`config.mk`:
```
export PLATFORM = asap7
export DESIGN_NAME = mtimer_flat
export DESIGN_NICKNAME = d
export VERILOG_FILES = /design/src/rtl/mtimer_pkg.sv /design/src/rtl/mtimer_if.sv /design/src/rtl/mtimer_prescaler.sv /design/src/rtl/mtimer.sv /design/src/flat_wrapper.sv
export SDC_FILE = /design/constraint.sdc
export NUM_CORES = 1
export LEC_CHECK = 0
export BUFFER_PORTS_ARGS = -buffer_cell BUFx2_ASAP7_75t_R
export CORE_MARGIN = 1
export CORE_UTILIZATION = 65
export CORNER = TC
export DETAILED_ROUTE_END_ITERATION = 10
export HOLD_SLACK_MARGIN = 8.0
export PLACE_DENSITY_LB_ADDON = 0.08
export SLEW_MARGIN = 20
export SYNTH_ARGS = -nofsm -noshare
export SYNTH_HDL_FRONTEND = slang
export SYNTH_SLANG_ARGS = --single-unit
```
`constraint.sdc`:
```
# times in ps, capacitances in fF
create_clock -name clk -period 1450 [get_ports clk]
set_input_delay 435 -clock clk [delete_from_list [all_inputs] [get_ports clk]]
set_output_delay 435 -clock clk [all_outputs]
set_load 5 [all_outputs]
```
`src/rtl/mtimer_pkg.sv`:
```
// ============================================================================
// Module  : mtimer_pkg
// Brief   : Register map, CTRL field positions and reset constants for mtimer.
// Revision: 1.0 - initial release
// ============================================================================
`default_nettype none

package mtimer_pkg;

    localparam logic [4:0] MTIMER_OFF_MTIME_LO    = 5'h00;
    localparam logic [4:0] MTIMER_OFF_MTIME_HI    = 5'h04;
    localparam logic [4:0] MTIMER_OFF_MTIMECMP_LO = 5'h08;
    localparam logic [4:0] MTIMER_OFF_MTIMECMP_HI = 5'h0C;
    localparam logic [4:0] MTIMER_OFF_CTRL        = 5'h10;

    localparam int unsigned MTIMER_CTRL_EN_BIT       = 0;
    localparam int unsigned MTIMER_CTRL_PRESCALE_LSB = 16;

    localparam logic [63:0] MTIMER_MTIMECMP_RST = 64'hFFFF_FFFF_FFFF_FFFF;
    localparam logic [31:0] MTIMER_CTRL_RST     = 32'h0000_0001;

    localparam logic [1:0] MTIMER_WIDTH_WORD = 2'd2;

endpackage : mtimer_pkg

`default_nettype wire

```
`src/rtl/mtimer_if.sv`:
```
// ============================================================================
// Module  : mtimer_if
// Brief   : Core data-bus port seen by the machine timer.
// Revision: 1.0 - initial release
// ============================================================================
`default_nettype none

interface mtimer_if;
    logic [31:0] mem_addr;
    logic [31:0] mem_wdata;
    logic        mem_read_en;
    logic        mem_write_en;
    logic [1:0]  mem_width;
    logic [31:0] mem_rdata;
    logic        mem_sel;
    logic        bus_err;

    modport master (
        output mem_addr, mem_wdata, mem_read_en, mem_write_en, mem_width,
        input  mem_rdata, mem_sel, bus_err
    );

    modport slave (
        input  mem_addr, mem_wdata, mem_read_en, mem_write_en, mem_width,
        output mem_rdata, mem_sel, bus_err
    );
endinterface : mtimer_if

`default_nettype wire

```
`src/rtl/mtimer_prescaler.sv`:
```
// ============================================================================
// Module  : mtimer_prescaler
// Brief   : Programmable divider producing one tick every PRESCALE+1 enabled cycles.
// Revision: 1.0 - initial release
// ============================================================================
`default_nettype none

module mtimer_prescaler #(
    parameter int PRESCALE_W = 16
) (
    input  wire logic                  clk,
    input  wire logic                  reset,
    input  wire logic                  en,
    input  wire logic                  clear,
    input  wire logic [PRESCALE_W-1:0] prescale,
    output logic                       tick
);

    logic [PRESCALE_W-1:0] r_pcnt;
    logic                  w_expire;

    assign w_expire = (r_pcnt == prescale);
    assign tick     = en & w_expire;

    always_ff @(posedge clk) begin
        if (reset) begin
            r_pcnt <= '0;
        end else if (clear) begin
            r_pcnt <= '0;
        end else if (en) begin
            r_pcnt <= w_expire ? '0 : r_pcnt + 1'b1;
        end
    end

endmodule : mtimer_prescaler

`default_nettype wire

```
`src/rtl/mtimer.sv`:
```
// ============================================================================
// Module  : mtimer
// Brief   : Memory-mapped RISC-V machine timer (mtime/mtimecmp/CTRL) with
//           level timer interrupt. Prescaler built only with MTIMER_PRESCALE_EN.
// Revision: 1.0 - initial release
// ============================================================================
`default_nettype none

module mtimer
    import mtimer_pkg::*;
#(
    parameter logic [31:0] BASE_ADDR  = 32'h0200_0000,
    parameter int          PRESCALE_W = 16
) (
    input  wire logic  clk,
    input  wire logic  reset,
    mtimer_if.slave    bus,
    output logic       timer_irq
);

    logic [63:0]           r_mtime;
    logic [63:0]           r_mtimecmp;
    logic                  r_en;
    logic                  r_irq;
    logic                  r_bus_err;

    logic                  w_sel;
    logic                  w_legal;
    logic                  w_strobe;
    logic                  w_wr;
    logic [4:0]            w_offset;
    logic                  w_wr_mtime_lo;
    logic                  w_wr_mtime_hi;
    logic                  w_wr_cmp_lo;
    logic                  w_wr_cmp_hi;
    logic                  w_wr_ctrl;
    logic                  w_tick;
    logic [PRESCALE_W-1:0] w_prescale;
    logic [63:0]           w_mtime_inc;
    logic [63:0]           w_mtime_nxt;
    logic [63:0]           w_mtimecmp_nxt;
    logic [31:0]           w_ctrl_rd;
    logic [31:0]           w_rdata;

    // ------------------------------------------------------------------
    // Address decode
    // ------------------------------------------------------------------
    assign w_sel    = (bus.mem_addr[31:5] == BASE_ADDR[31:5]);
    assign w_legal  = (bus.mem_width == MTIMER_WIDTH_WORD) && (bus.mem_addr[1:0] == 2'b00);
    assign w_strobe = bus.mem_read_en | bus.mem_write_en;
    assign w_wr     = w_sel & w_legal & bus.mem_write_en;
    assign w_offset = bus.mem_addr[4:0];

    assign w_wr_mtime_lo = w_wr && (w_offset == MTIMER_OFF_MTIME_LO);
    assign w_wr_mtime_hi = w_wr && (w_offset == MTIMER_OFF_MTIME_HI);
    assign w_wr_cmp_lo   = w_wr && (w_offset == MTIMER_OFF_MTIMECMP_LO);
    assign w_wr_cmp_hi   = w_wr && (w_offset == MTIMER_OFF_MTIMECMP_HI);
    assign w_wr_ctrl     = w_wr && (w_offset == MTIMER_OFF_CTRL);

    // ------------------------------------------------------------------
    // Tick source
    // ------------------------------------------------------------------
`ifdef MTIMER_PRESCALE_EN
    logic [PRESCALE_W-1:0] r_prescale;

    always_ff @(posedge clk) begin
        if (reset) begin
            r_prescale <= MTIMER_CTRL_RST[MTIMER_CTRL_PRESCALE_LSB +: PRESCALE_W];
        end else if (w_wr_ctrl) begin
            r_prescale <= bus.mem_wdata[MTIMER_CTRL_PRESCALE_LSB +: PRESCALE_W];
        end
    end

    assign w_prescale = r_prescale;

    mtimer_prescaler #(
        .PRESCALE_W (PRESCALE_W)
    ) u_prescaler (
        .clk      (clk),
        .reset    (reset),
        .en       (r_en),
        .clear    (w_wr_ctrl),
        .prescale (r_prescale),
        .tick     (w_tick)
    );
`else
    assign w_prescale = '0;
    assign w_tick     = r_en;
`endif

    // ------------------------------------------------------------------
    // Next-state for the 64-bit registers: a written half overrides its
    // own increment, the other half keeps counting (carry included).
    // ------------------------------------------------------------------
    assign w_mtime_inc = w_tick ? (r_mtime + 64'd1) : r_mtime;

    always_comb begin
        w_mtime_nxt    = w_mtime_inc;
        w_mtimecmp_nxt = r_mtimecmp;
        if (w_wr_mtime_lo) w_mtime_nxt[31:0]     = bus.mem_wdata;
        if (w_wr_mtime_hi) w_mtime_nxt[63:32]    = bus.mem_wdata;
        if (w_wr_cmp_lo)   w_mtimecmp_nxt[31:0]  = bus.mem_wdata;
        if (w_wr_cmp_hi)   w_mtimecmp_nxt[63:32] = bus.mem_wdata;
    end

    always_ff @(posedge clk) begin
        if (reset) begin
            r_mtime    <= '0;
            r_mtimecmp <= MTIMER_MTIMECMP_RST;
            r_en       <= MTIMER_CTRL_RST[MTIMER_CTRL_EN_BIT];
            r_irq      <= 1'b0;
            r_bus_err  <= 1'b0;
        end else begin
            r_mtime    <= w_mtime_nxt;
            r_mtimecmp <= w_mtimecmp_nxt;
            if (w_wr_ctrl) begin
                r_en <= bus.mem_wdata[MTIMER_CTRL_EN_BIT];
            end
            r_irq      <= r_en & (r_mtime >= r_mtimecmp);
            r_bus_err  <= w_sel & w_strobe & ~w_legal;
        end
    end

    // ------------------------------------------------------------------
    // Zero-latency read mux: the core samples read data in the same cycle.
    // ------------------------------------------------------------------
    assign w_ctrl_rd = (32'(r_en) << MTIMER_CTRL_EN_BIT)
                     | (32'(w_prescale) << MTIMER_CTRL_PRESCALE_LSB);

    always_comb begin
        w_rdata = '0;
        if (w_sel && w_legal) begin
            case (w_offset)
                MTIMER_OFF_MTIME_LO:    w_rdata = r_mtime[31:0];
                MTIMER_OFF_MTIME_HI:    w_rdata = r_mtime[63:32];
                MTIMER_OFF_MTIMECMP_LO: w_rdata = r_mtimecmp[31:0];
                MTIMER_OFF_MTIMECMP_HI: w_rdata = r_mtimecmp[63:32];
                MTIMER_OFF_CTRL:        w_rdata = w_ctrl_rd;
                default:                w_rdata = '0;
            endcase
        end
    end

    assign bus.mem_rdata = w_rdata;
    assign bus.mem_sel   = w_sel;
    assign bus.bus_err   = r_bus_err;
    assign timer_irq     = r_irq;

endmodule : mtimer

`default_nettype wire
```
`src/flat_wrapper.sv`:
```
// flat-port wrapper written by rule: the top's interface ports become plain ports
module mtimer_flat import mtimer_pkg::*;
#(
    parameter logic [31:0] BASE_ADDR  = 32'h0200_0000,
    parameter int          PRESCALE_W = 16
)
  (clk, reset, timer_irq, bus_mem_addr, bus_mem_wdata, bus_mem_read_en, bus_mem_write_en, bus_mem_width, bus_mem_rdata, bus_mem_sel, bus_bus_err);
  mtimer_if bus_i ();
  input  wire logic clk;
  input  wire logic reset;
  output logic timer_irq;
  input wire logic [$bits(bus_i.mem_addr)-1:0] bus_mem_addr;
  input wire logic [$bits(bus_i.mem_wdata)-1:0] bus_mem_wdata;
  input wire logic [$bits(bus_i.mem_read_en)-1:0] bus_mem_read_en;
  input wire logic [$bits(bus_i.mem_write_en)-1:0] bus_mem_write_en;
  input wire logic [$bits(bus_i.mem_width)-1:0] bus_mem_width;
  output wire logic [$bits(bus_i.mem_rdata)-1:0] bus_mem_rdata;
  output wire logic [$bits(bus_i.mem_sel)-1:0] bus_mem_sel;
  output wire logic [$bits(bus_i.bus_err)-1:0] bus_bus_err;
  assign bus_i.mem_addr = bus_mem_addr;
  assign bus_i.mem_wdata = bus_mem_wdata;
  assign bus_i.mem_read_en = bus_mem_read_en;
  assign bus_i.mem_write_en = bus_mem_write_en;
  assign bus_i.mem_width = bus_mem_width;
  assign bus_mem_rdata = bus_i.mem_rdata;
  assign bus_mem_sel = bus_i.mem_sel;
  assign bus_bus_err = bus_i.bus_err;
  mtimer #(.BASE_ADDR(BASE_ADDR), .PRESCALE_W(PRESCALE_W)) u_core (.clk(clk), .reset(reset), .bus(bus_i), .timer_irq(timer_irq));
endmodule
```
Word-level counts from Yosys, hierarchy flattened

Index checks and enable logic that the tools add are counted.

ROM bits: 0
Memories: 0
Register bits after elaboration: 131
Output and inout bits: 35
Latch bits: 0
Memory bits (writable): 0

Bitwise operators: 7
Div/mod/pow operators: 0
Reduce and logical (&&, ||, !) cells: 11
Multipliers: 0
Shifts and indexed selects: 0
Order comparisons: 1
Mux-type cells: 5
$add $sub $neg: 1
Equality and inequality tests: 6

Operators by type and width:

| operator              | number |
|---|---|
| $pmux 32 s5           | 1 |
| $mux 32               | 3 |
| $add 64x1->64 const B | 1 |
| $ge 64x64->1          | 1 |
| $mux 64               | 1 |
| $eq 27x21->1 const B  | 1 |
| $eq 5x4->1 const B    | 2 |
| $logic_and 1x1->1     | 7 |
| $and 1x1->1           | 5 |
| $eq 5x3->1 const B    | 1 |
| $eq 5x5->1 const B    | 1 |
| $logic_not 5->1       | 1 |
| $reduce_bool 2->1     | 2 |
| $eq 2x2->1 const B    | 1 |
| $logic_not 2->1       | 1 |
| $not 1->1             | 1 |
| $or 1x1->1            | 1 |

Depth between registers and ports, before layout

Gate-level depths: netlist of the first run.

Depth after elaboration: 6
Depth in mapped cells: 10
Mapped depth without buffers: 8

Least setup slack after synthesis of the first run

No wires, ideal clock.

Path kind: input port to output port
Start point: input port bus_mem_addr[20]
End point: output port bus_mem_rdata[10]
Required time: 1015.0 ps
Cell stages on the path: 7
Arrival time: 685.5 ps
Path slack: 329.5 ps
Cells stage by stage: OR4x1 > OR5x1 > OR4x1 > AO21x1 > BUFx2 > BUFx2 > NOR2x1

Longest elaborated chain between the ends: 3

Ends and longest elaborated chain:

| item               | line               | RTL |
|---|---|---|
| start: declaration | flat_wrapper.sv:12 | `input wire logic [$bits(bus_i.mem_addr)-1:0] bus_mem_addr;` |
| $eq 27x21->1       | mtimer.sv:48       | `assign w_sel = (bus.mem_addr[31:5] == BASE_ADDR[31:5]);` |
| $logic_and 1x1->1  | mtimer.sv:132      | `if (w_sel && w_legal) begin` |
| $mux 32            | mtimer.sv:132      |  |
| end: declaration   | flat_wrapper.sv:17 | `output wire logic [$bits(bus_i.mem_rdata)-1:0] bus_mem_rdata;` |

No other way between the ends.

Final worst setup path of the first run

Start point: input port bus_mem_addr[4]
End point: output port bus_mem_rdata[16]

Longest elaborated chain between the ends: 3
Elaborated cells between the ends (all ways): 7
Classes of those cells: eq/ne (4); mux (2); reduce/logical (1)

Ends and longest elaborated chain:

| item                                     | line          | RTL |
|---|---|---|
| $eq 5x5->1, or another cell as far along | mtimer.sv:133 | `case (w_offset)` |
| $pmux 32 s5 *                            | mtimer.sv:133 |  |
| $mux 32 *                                | mtimer.sv:132 |  |

Mark *: on every way between the ends. The rest lies on a longest branch, timed or not.

==> results of run 1 <==
flip-flops by register name, indices dropped and copies added (netlist names):
signal,flops
u_core.r_mtime,64
u_core.bus.bus_err,1
u_core.r_en,1
u_core.timer_irq,1
u_core.r_mtimecmp,64
synthesized netlist by cell type, drive strengths merged, types with 2 or more instances:
cell	number
BUF	86
OAI21	20
AOI22	7
OR2	27
AND3	22
AO32	32
OR3	115
AO22	13
NAND2	95
NOR2	51
AND2	49
AND4	9
AND5	2
OR4	34
OA211	34
XOR2	2
MAJ	12
OA222	33
AO221	6
OA22	3
AOI221	2
OA21	66
DFFHQN	131
AOI21	6
AO21	107
INV	90
OR5	18
XNOR2	56
through the flow:
step	area, µm²	hold slack (ps)	worst slack, ps
floorplan	136	71.5	330
global placement	141	75.1	249
detailed placement	141	75.1	248
CTS	146	76.3	248
global route	146	78.0	231
finish	146	76.4	235
cells by family (layout without fill, tap and decap cells):
family	after synthesis	in the layout	share of synthesized area, %
DFF	131	131	28.2
and+or+nand+nor	423	423	28.3
AOI/OAI and AO/OA	332	332	27.8
xor gates and xnor gates	58	58	6.89
buffers and inverters	176	234	7.65
adders and majority gates	12	12	1.16
routing by layer:
metal	part of all wire, %	global-route usage, %	vias to the layer above
M1	-	-	4185
M2	34	35.4	6088
M3	48	31.0	1014
M4	14	3.88	123
M5	3.2	3.49	0
M6	0	0	0
M7	0	0	-
worst max path at each step:
stage	start	endpoint	slack, ps	depth (start not counted)
after global routing	bus_mem_addr[4]	bus_mem_rdata[3]	231	8
after detailed placement	bus_mem_addr[4]	bus_mem_rdata[16]	248	8
after floorplan	bus_mem_addr[20]	bus_mem_rdata[10]	330	7
after global placement	bus_mem_addr[4]	bus_mem_rdata[16]	249	8
after CTS	bus_mem_addr[4]	bus_mem_rdata[16]	248	8
final	bus_mem_addr[4]	bus_mem_rdata[16]	235	8
area by class of cell:
type	count	area, µm²
clock inverter	6	0.437
sequential	131	38.2
tap	106	3.09
fill	1128	59.6
clock buffer	26	4.87
inverter	90	3.94
multi-input combinational	825	87.0
timing repair buffer	112	8.40
worst max-delay path: stages:
cell and delay [ps]:
BUFx2 19, OR3x1 38, OR3x1 98, BUFx6f 65, OA222x2 41, OA21x2 20, NOR2x1 11, BUFx2 33
power groups by stage:
| stage | logic, W | registers [W] | clock network [W] |
|---|---|---|---|
| floorplan | 0.00000641 | 0.000111 | 0 |
| detailed placement | 0.0000119 | 0.000111 | 0 |
| CTS | 0.0000119 | 0.000108 | 0.000114 |
| finish | 0.0000121 | 0.000108 | 0.000115 |
| global placement | 0.0000119 | 0.000111 | 0 |
| global route | 0.0000125 | 0.000108 | 0.000118 |
==> metrics.md, run 1 <==
| Metric | Value |
|---|---|
| Post-cts hold buffer count | 0 |
| M2 wire length | ~1.2 mm |
| Die area | 270 µm² |
| Syn nets | 1202 |
| Lkg Pwr | 150 nW |
| DP Cell Count | between 1000 and 1500 |
| M3 routed WL | 1.65 mm |
| DRC viols | 0 |
| Outcome | finished, final reports clean |
| Clock Skew | 5.53 ps |
| Reg2reg end | u_core.r_mtime[63]$_SDFFE_PP0P_ |
| Worst reg2reg startpoint | u_core.r_mtime[3]$_SDFFE_PP0P_ |
| GPL Wtd Cong | about 0.60 |
| Clk root buf | BUFx4 |
| Flop2flop setup slack | ~960 ps |
| Slew margin rel. | 30.8% |
| Hold Path Class | reg2reg |
| Endpoints failing hold | 0 |
| Top cells by area, synth | DFFHQNx1 (28%), OR3x1 (7.4%), AO21x1 (6.9%), XNOR2x2 (6.3%), NAND2x1 (6.1%) |
| Core Util, Final | 71.0% |
| Worst-path fanout max | 37 |
| Maximum VDD drop | 0.691 mV |
| Post-synth cell types | 37 |
| Worst EP required | 1015 ps |
| Share of cells above drive strength 1 | a little over a third |
| CTS Buf Count | 17 |
| RSZ-0062 raised after global routing | no |
| Warnings, synthesis | 1 |
| Overall routing resource usage | about 15% |
| 1st-iter DRT viols | 406 |
| Non-Filler Instances | 1296 |
| Remaining Overflow, GRT | 0 |
| Core ar. | roughly 210 µm² |
| Die height | ~16 µm |
| Final period utilization | 83.8% |
| Crit path launch type | primary input |
| Commonest non-fill, non-tap cell in the layout | DFFHQNx1 |
| Power density cells | roughly 1600 nW/µm² |
| Leading area contributor after synthesis | DFFHQNx1 |
| FF+latch count, synth | 131 |
| Hold-critical path depth | 2 |
| Hold Startpoint | u_core.r_mtimecmp[18]$_SDFFE_PP1P_ |
| Largest net degree at the start of global routing | 65 |
| Async S/R FF share, synth | 0% |
| Post-DP HPWL | 2.27 mm |
| Avg Vias per Cell | 8.80 |
| Setup bufs post-CTS | 0 |
| R2R depth | 8 |
| Pre-Repair DR Iteration Count | 4 |
| CTS max path bufs | 2 |
| Synth Instances | 1132 |
| Die Wd | 16.4 µm |
| Worst Tran Pin Value | roughly 220 ps |
| Via Count | 11410 |
| Antenna fix cells | 0 |
| Slew Limit Fails | 0 |
| Register area share after synthesis | 28.2% |
| Initial core utilization | between 60 and 70% |
| Hold worst-path end | u_core.r_mtimecmp[18]$_SDFFE_PP1P_ |
| Tmin final | 1215 ps |
| First-pass GRT wire length | 5.18 mm |
| Most frequent cells in the layout | DFFHQNx1 (130), OR3x1 (115), BUFx2 (107) |
| Clock sink count | 131 |
| # setup viols final | 0 |
| TritonCTS clock tree | built |
| Int Pwr | 0.000182 W |
| Post-CTS Resized | 0 |
| # nets final | 1247 |
| Post-route ant nets | 0 |
| Switch share | between 20% and 30% |
| Crit Path Category | in2out |
| F_max | between 0.8 and 0.9 GHz |
| IO buf count | 104 |
| P_sw | around 0.000052 W |
| Post-Route WL | ~3.4 mm |
| Worst setup EP type | primary output |
| Area grow syn2layout | 7.67% |
| M4 WL | 483 µm |
| Max-Cap Viols | 0 |
| H-tree Lvls | 4 |
| Site Rows | 53 |
| Netlist Area Pre-Place | between 100 and 150 µm² |
| Total power | 0.000234 W |
| I/O Pins | 105 |
| Sequential power share | 46.0% |
| Worst-skew pair later-pin latency | 85 ps |
| Clock transition at the registers of the reported paths | 15 ps |
| Setup TNS | 0 ps |
| Top-area cell type share of the netlist area | 28.2% |
| Gate power share | 5.2% |
| Vias in the first global route | 10184 |
| WL per Instance | 2.62 µm |
| Syn_area_per_cell | 0.120 µm² |
| Predominant post-synthesis flop cell | DFFHQNx1 |
| Crit path DAT | 780 ps |
| Clock network power share | 48.9% |
(Power assumes the default switching activity.)
==> run 2: changes to the inputs <==
Settings changed: CORE_UTILIZATION 65 to 55.
Clock period 1450 ps to 1010 ps, I/O delays scaled along.
==> run 2 against run 1 <==
Clock skew rose by 1.5 ps. Sequential power up 43%. Highest routed layer unchanged. Wire length is 0.97% higher. Largest power group unchanged. Design area is 1.1% higher. Total power grew 59%. Worst hold slack worse by 0.41 ps. Count of clock-buffer cells in the layout shrank 1. Sequential share of layout area is 0.29 points lower. Register-to-register slack lost 440 ps. Combinational power grew 42%.
==> metrics.md, run 2 (synthesis gave the netlist of run 1 again) <==
| Metric | Value |
|---|---|
| Outcome | finished, final reports clean |
| Non-Filler Instances | 1304 (+0.62%) |
| Post-CTS Resized | 0 (unchanged) |
| Area grow syn2layout | 8.90% |
| Vias in the first global route | 10006 (-1.7%) |
| Worst setup EP type | primary output |
| Tmin final | a little over 900 ps |
| Post-Route WL | 3.43 mm (+0.97%) |
| Worst-path fanout max | 17 (-54%) |
| Worst EP required | 707 ps (-308 ps) |
| Remaining Overflow, GRT | 0 (unchanged) |
| Endpoints failing hold | 0 (unchanged) |
| Setup bufs post-CTS | 0 (unchanged) |
| Most frequent cells in the layout | DFFHQNx1 (130), OR3x1 (115), AO21x1 (106) |
| Overall routing resource usage | 12.8% (-2.4 points) |
| Hold Path Class | reg2reg |
| Commonest non-fill, non-tap cell in the layout | DFFHQNx1 |
| Flop2flop setup slack | 523 ps (-437 ps) |
| Core Util, Final | 61.2% (-9.8 points) |
| Site Rows | 57 (+7.5%) |
| Worst reg2reg startpoint | u_core.r_mtime[3]$_SDFFE_PP0P_ |
| F_max | 1.09 GHz |
| DRC viols | 0 (unchanged) |
| First-pass GRT wire length | 5.21 mm (+0.56%) |
| Largest net degree at the start of global routing | 66 (+1.5%) |
| 1st-iter DRT viols | 247 (-39%) |
| H-tree Lvls | 4 (unchanged) |
| TritonCTS clock tree | built |
| Clock transition at the registers of the reported paths | 17 ps (about the same) |
| Lkg Pwr | 153 nW (+1.9%) |
| Final period utilization | 90.9% |
| CTS max path bufs | 2 (unchanged) |
| WL per Instance | 2.63 µm (+0.35%) |
| Worst-skew pair later-pin latency | 87 ps (about the same) |
| Top Registers | u_core.r_mtime (64), u_core.r_mtimecmp (64) |
| Hold-critical path depth | 2 (unchanged) |
| # setup viols final | 0 (unchanged) |
| Crit path DAT | 615 ps (-165 ps) |
| GPL Wtd Cong | 0.600 (+0.87%) |
| I/O Pins | 105 (unchanged) |
| Reg2reg end | u_core.r_mtime[63]$_SDFFE_PP0P_ |
| Share of cells above drive strength 1 | 36.1% (+0.084 points) |
| Clock sink count | 131 (unchanged) |
| Crit Path Category | in2out |
| Slew margin rel. | 26.9% (-3.8 points) |
| Worst Tran Pin Value | 234 ps (+12.3 ps) |
| Clock Skew | 6.99 ps (+1.46 ps) |
| Antenna fix cells | 0 (unchanged) |
| Slew Limit Fails | 0 (unchanged) |
| Die Wd | 17.7 µm (+7.7%) |
| M3 routed WL | 1.69 mm (+2.9%) |
| R2R depth | 8 (unchanged) |
| Post-route ant nets | 0 (unchanged) |
| Crit path launch type | primary input |
| Pre-Repair DR Iteration Count | 5 (+1) |
| Initial core utilization | 56.2% (-9.7 points) |
| M2 wire length | 1.30 mm (+12%) |
| DP Cell Count | 1273 (+0.71%) |
| Post-cts hold buffer count | 0 (unchanged) |
| Die height | 17.7 µm (+7.7%) |
| Avg Vias per Cell | 8.63 (-2.0%) |
| Setup TNS | 0 ps (unchanged) |
| Max-Cap Viols | 0 (unchanged) |
| Via Count | 11251 (-1.4%) |
| Core ar. | 241 µm² (+17%) |
| Post-DP HPWL | 2.31 mm (+2.0%) |
| # nets final | 1248 (+0.080%) |
| Clk root buf | BUFx4 |
| Power density cells | 2520 nW/µm² (+57%) |
| Die area | 313 µm² (+16%) |
| M4 WL | 361 µm (-25%) |
| IO buf count | 104 (unchanged) |
| Total power | 0.000372 W (+59%) |
| Hold Startpoint | u_core.r_mtimecmp[18]$_SDFFE_PP1P_ |
| Maximum VDD drop | 2.13 mV (+210%) |
| RSZ-0062 raised after global routing | no |
| Hold worst-path end | u_core.r_mtimecmp[18]$_SDFFE_PP1P_ |
| CTS Buf Count | 17 (unchanged) |
## run 2: metrics by stage
step                area [µm²]  setup slack (ps)  hold WS, ps
floorplan                  136               154         71.5
global placement           141              94.7         74.9
detailed placement         141              92.9         75.3
CTS                        148              92.3         76.1
global route               148              85.1         78.4
finish                     148              92.0         76.0
## run 2: report_power, final
group / internal (W) / switching (W) / total, W
clock: 0.000131 / 0.0000692 / 0.000200
sequential: 0.000154 / 0.000000391 / 0.000154
combinational: 0.00000718 / 0.00000989 / 0.0000172
total: 0.000292 / 0.0000795 / 0.000372
## run 2: how the worst max path moves through the flow
| stage | from | end | slack [ps] | cells after the start |
|---|---|---|---|---|
| after CTS | bus_mem_addr[14] | bus_mem_rdata[14] | 92 | 8 |
| after global routing | bus_mem_addr[14] | bus_mem_rdata[2] | 85 | 8 |
| after global placement | bus_mem_addr[14] | bus_mem_rdata[16] | 95 | 8 |
| after floorplan | bus_mem_addr[20] | bus_mem_rdata[10] | 154 | 7 |
| final | bus_mem_addr[14] | bus_mem_rdata[14] | 92 | 8 |
| after detailed placement | bus_mem_addr[14] | bus_mem_rdata[15] | 93 | 8 |
## run 2: worst max-delay path, stage by stage
cell	delay, ps
BUFx2	17
OR4x1	37
OR5x1	55
OR4x1	43
AO21x2	60
BUFx6f	48
NOR2x1	16
BUFx2	28
## run 2: per-layer routing
layer / up-vias / GRT usage (%) / part of all wire, %
M4: 77 / 2.87 / 11
M3: 817 / 26.4 / 49
M5: 0 / 2.56 / 2.3
M6: 0 / 0 / 0
M7: - / 0 / 0
M1: 4185 / - / -
M2: 6172 / 30.1 / 38
## run 2: cell type report
cell class                 instances  area, µm²
clock buffer                      25       6.08
clock inverter                     6      0.496
fill                            1328       93.4
inverter                          90       3.95
multi-input combinational        825       87.0
sequential                       131       38.2
tap                              114       3.32
timing repair buffer             113       8.54
==> run 3: changes to the inputs <==
Settings changed: GPL_TIMING_DRIVEN set to 0, REMOVE_ABC_BUFFERS set to 1.
==> run 3 against run 2 <==
Combinational power grew 9%. Design area up 2.1%. Die area is the same. Wire length rose by 0.67%. Sequential power is essentially flat. Sequential cell count unchanged. Critical endpoint is now bus_mem_rdata[15].
==> metrics.md, run 3 (synthesis gave the netlist of run 1 again) <==
| Metric | Value |
|---|---|
| Outcome | finished, final reports clean |
| Commonest non-fill, non-tap cell in the layout | DFFHQNx1 |
| Antenna fix cells | 0 (unchanged) |
| Die Wd | 17.7 µm (unchanged) |
| Hold Path Class | reg2reg |
| Lkg Pwr | 162 nW (+5.6%) |
| Post-CTS Resized | 0 (unchanged) |
| Multi-input gate area | 87.0 µm² (unchanged) |
| Flop2flop setup slack | 522 ps (about the same) |
| Non-Filler Instances | 1321 (+1.3%) |
| Final WS setup | 91.9 ps (-0.0905 ps) |
| P_sw | 0.0000792 W (-0.32%) |
| CTS Buf Count | 17 (unchanged) |
| Overall routing resource usage | 13.0% (+0.27 points) |
| Core ar. | 241 µm² (unchanged) |
| Clock sink count | 131 (unchanged) |
| 1st-iter DRT viols | 224 (-9.3%) |
| Pre-Repair DR Iteration Count | 4 (-1) |
| Int Pwr | 0.000280 W (-4.3%) |
| H-tree Lvls | 4 (unchanged) |
| Worst Tran Pin Value | 212 ps (-21.6 ps) |
| Worst EP required | 707 ps (about the same) |
| GPL Wtd Cong | 0.584 (-2.7%) |
| Worst path top cell family by delay | buffers and inverters |
| Top Layer Used | M5 |
| Worst reg2reg startpoint | u_core.r_mtime[3]$_SDFFE_PP0P_ |
| Max-Cap Viols | 0 (unchanged) |
| Slew margin rel. | 33.7% (+6.7 points) |
| Clock transition at the registers of the reported paths | 17 ps (about the same) |
| DRC viols | 0 (unchanged) |
| Endpoints failing hold | 0 (unchanged) |
| Hold-critical path depth | 2 (unchanged) |
| M3 routed WL | 1.65 mm (-2.7%) |
| First-pass GRT wire length | 5.31 mm (+1.9%) |
| Site Rows | 57 (unchanged) |
| Crit path DAT | 615 ps (about the same) |
| Crit path top cell by count | BUFx6f |
| Via Count | 11290 (+0.35%) |
| Vias in the first global route | 9986 (-0.20%) |
| R2R depth | 8 (unchanged) |
| CP Buf/Inv Count | 5 (+2) |
| Top Registers | u_core.r_mtime (64), u_core.r_mtimecmp (64) |
| Worst setup EP type | primary output |
| Max incr delay on CP | 62 ps (+2 ps) |
| Maximum VDD drop | 1.64 mV (-23%) |
| Share of cells above drive strength 1 | 37.0% (+0.90 points) |
| Worst Setup Slack post-DPL | 97.4 ps (+4.45 ps) |
| M4 WL | 407 µm (+13%) |
| Setup TNS | 0 ps (unchanged) |
| F_max | 1.09 GHz (about the same) |
| # setup viols final | 0 (unchanged) |
| Post-cts hold buffer count | 0 (unchanged) |
| DP Cell Count | 1289 (+1.3%) |
| TritonCTS clock tree | built |
| Initial core utilization | 56.2% (unchanged) |
| Crit path launch type | primary input |
| Post-Route WL | 3.45 mm (+0.67%) |
| Post-route ant nets | 0 (unchanged) |
| Post-DP HPWL | 2.50 mm (+8.2%) |
| Setup bufs post-CTS | 0 (unchanged) |
| M2 wire length | 1.33 mm (+2.6%) |
| I/O Pins | 105 (unchanged) |
| Largest net degree at the start of global routing | 34 (-48%) |
| CTS max path bufs | 2 (unchanged) |
| Tmin final | 918 ps (+0.0905 ps) |
| # nets final | 1264 (+1.3%) |
| Hold worst-path end | u_core.r_mtimecmp[0]$_SDFFE_PP1P_ |
| Switch share | 22.1% (+0.70 points) |
| Clk root buf | BUFx4 |
| Area grow syn2layout | 11.2% |
| Worst-path fanout max | 16 (-1) |
| Hold Startpoint | u_core.r_mtimecmp[0]$_SDFFE_PP1P_ |
| Sequential power share | 43.0% (+1.5 points) |
| Die area | 313 µm² (unchanged) |
| Power density cells | 2380 nW/µm² (-5.5%) |
| Layout fillers | 1337 (+0.68%) |
| Worst-path cell with the longest stage delay | OR3x1 |
| Worst-skew pair later-pin latency | 86 ps (about the same) |
| Clock Skew | 5.73 ps (-1.25 ps) |
| Clock network power share | 51.7% (-2.2 points) |
| Remaining Overflow, GRT | 0 (unchanged) |
| IO buf count | 104 (unchanged) |
| Sequential Area | 38.2 µm² (unchanged) |
| Gate power share | 5.2% (+0.6 points) |
| Worst hold slack | 76.5 ps (+0.547 ps) |
| Avg Vias per Cell | 8.55 (-0.94%) |
| Worst-path cell chain | BUFx2 -> OR3x1 -> OR3x1 -> BUFx6f -> BUFx6f -> BUFx6f -> OA222x2 -> OA21x2 -> NOR2x1 -> BUFx2 |
| RSZ-0062 raised after global routing | no |
| Most frequent cells in the layout | DFFHQNx1 (130), OR3x1 (115), AO21x1 (106) |
| Final period utilization | 90.9% (about the same) |
| Slew Limit Fails | 0 (unchanged) |
| Die height | 17.7 µm (unchanged) |
| WL per Instance | 2.61 µm (-0.62%) |
| Reg2reg end | u_core.r_mtime[63]$_SDFFE_PP0P_ |
| Crit Path Category | in2out |
-- run 3: power by group through the flow --
stage / clock network [W] / logic, W / registers (W)
finish: 0.000186 / 0.0000187 / 0.000155
global route: 0.000191 / 0.0000195 / 0.000154
CTS: 0.000186 / 0.0000186 / 0.000155
detailed placement: 0 / 0.0000186 / 0.000159
global placement: 0 / 0.0000170 / 0.000159
floorplan: 0 / 0.00000673 / 0.000159
-- run 3: worst reg2reg max path, delay by kind of cell, from the launching register on --
kind / cells / stage delay (ps)
and+or+nand+nor: 6 / 360
DFF: 1 / 71
AOI/OAI and AO/OA: 1 / 26
xor gates and xnor gates: 1 / 23
-- run 3: cell type report --
class / count / area share, %
Clock inverter: 7 / 0.397
Sequential cell: 131 / 25.4
Multi-Input combinational cell: 825 / 57.7
Clock buffer: 25 / 3.64
Tap cell: 114 / 2.21
Inverter: 90 / 2.62
Timing Repair Buffer: 129 / 8.08
-- run 3: how the worst max path moves through the flow --
stage	startpoint	end	cells after the start
2_1_floorplan	bus_mem_addr[20]	bus_mem_rdata[0]	5
3_3_place_gp	bus_mem_addr[4]	bus_mem_rdata[12]	7
3_5_place_dp	bus_mem_addr[4]	bus_mem_rdata[15]	10
4_1_cts	bus_mem_addr[4]	bus_mem_rdata[15]	10
5_1_grt	bus_mem_addr[4]	bus_mem_rdata[15]	10
6_report	bus_mem_addr[4]	bus_mem_rdata[15]	10
-- run 3: per-layer routing --
| layer | global-route usage, % | vias up |
|---|---|---|
| M7 | 0 | - |
| M6 | 0 | 0 |
| M5 | 2.29 | 0 |
| M4 | 3.56 | 68 |
| M3 | 25.8 | 846 |
| M2 | 31.8 | 6159 |
| M1 | - | 4217 |
-- run 3: through the flow --
| stage | power [W] | util, % | area, µm² |
|---|---|---|---|
| 2_1_floorplan | 0.000166 | - | 129 |
| 3_5_place_dp | 0.000178 | 60.0 | 145 |
| 4_1_cts | 0.000359 | 62.5 | 151 |
| 3_3_place_gp | 0.000176 | 58.1 | 140 |
| 6_report | 0.000359 | 62.5 | 151 |
| 5_1_grt | 0.000364 | 62.5 | 151 |
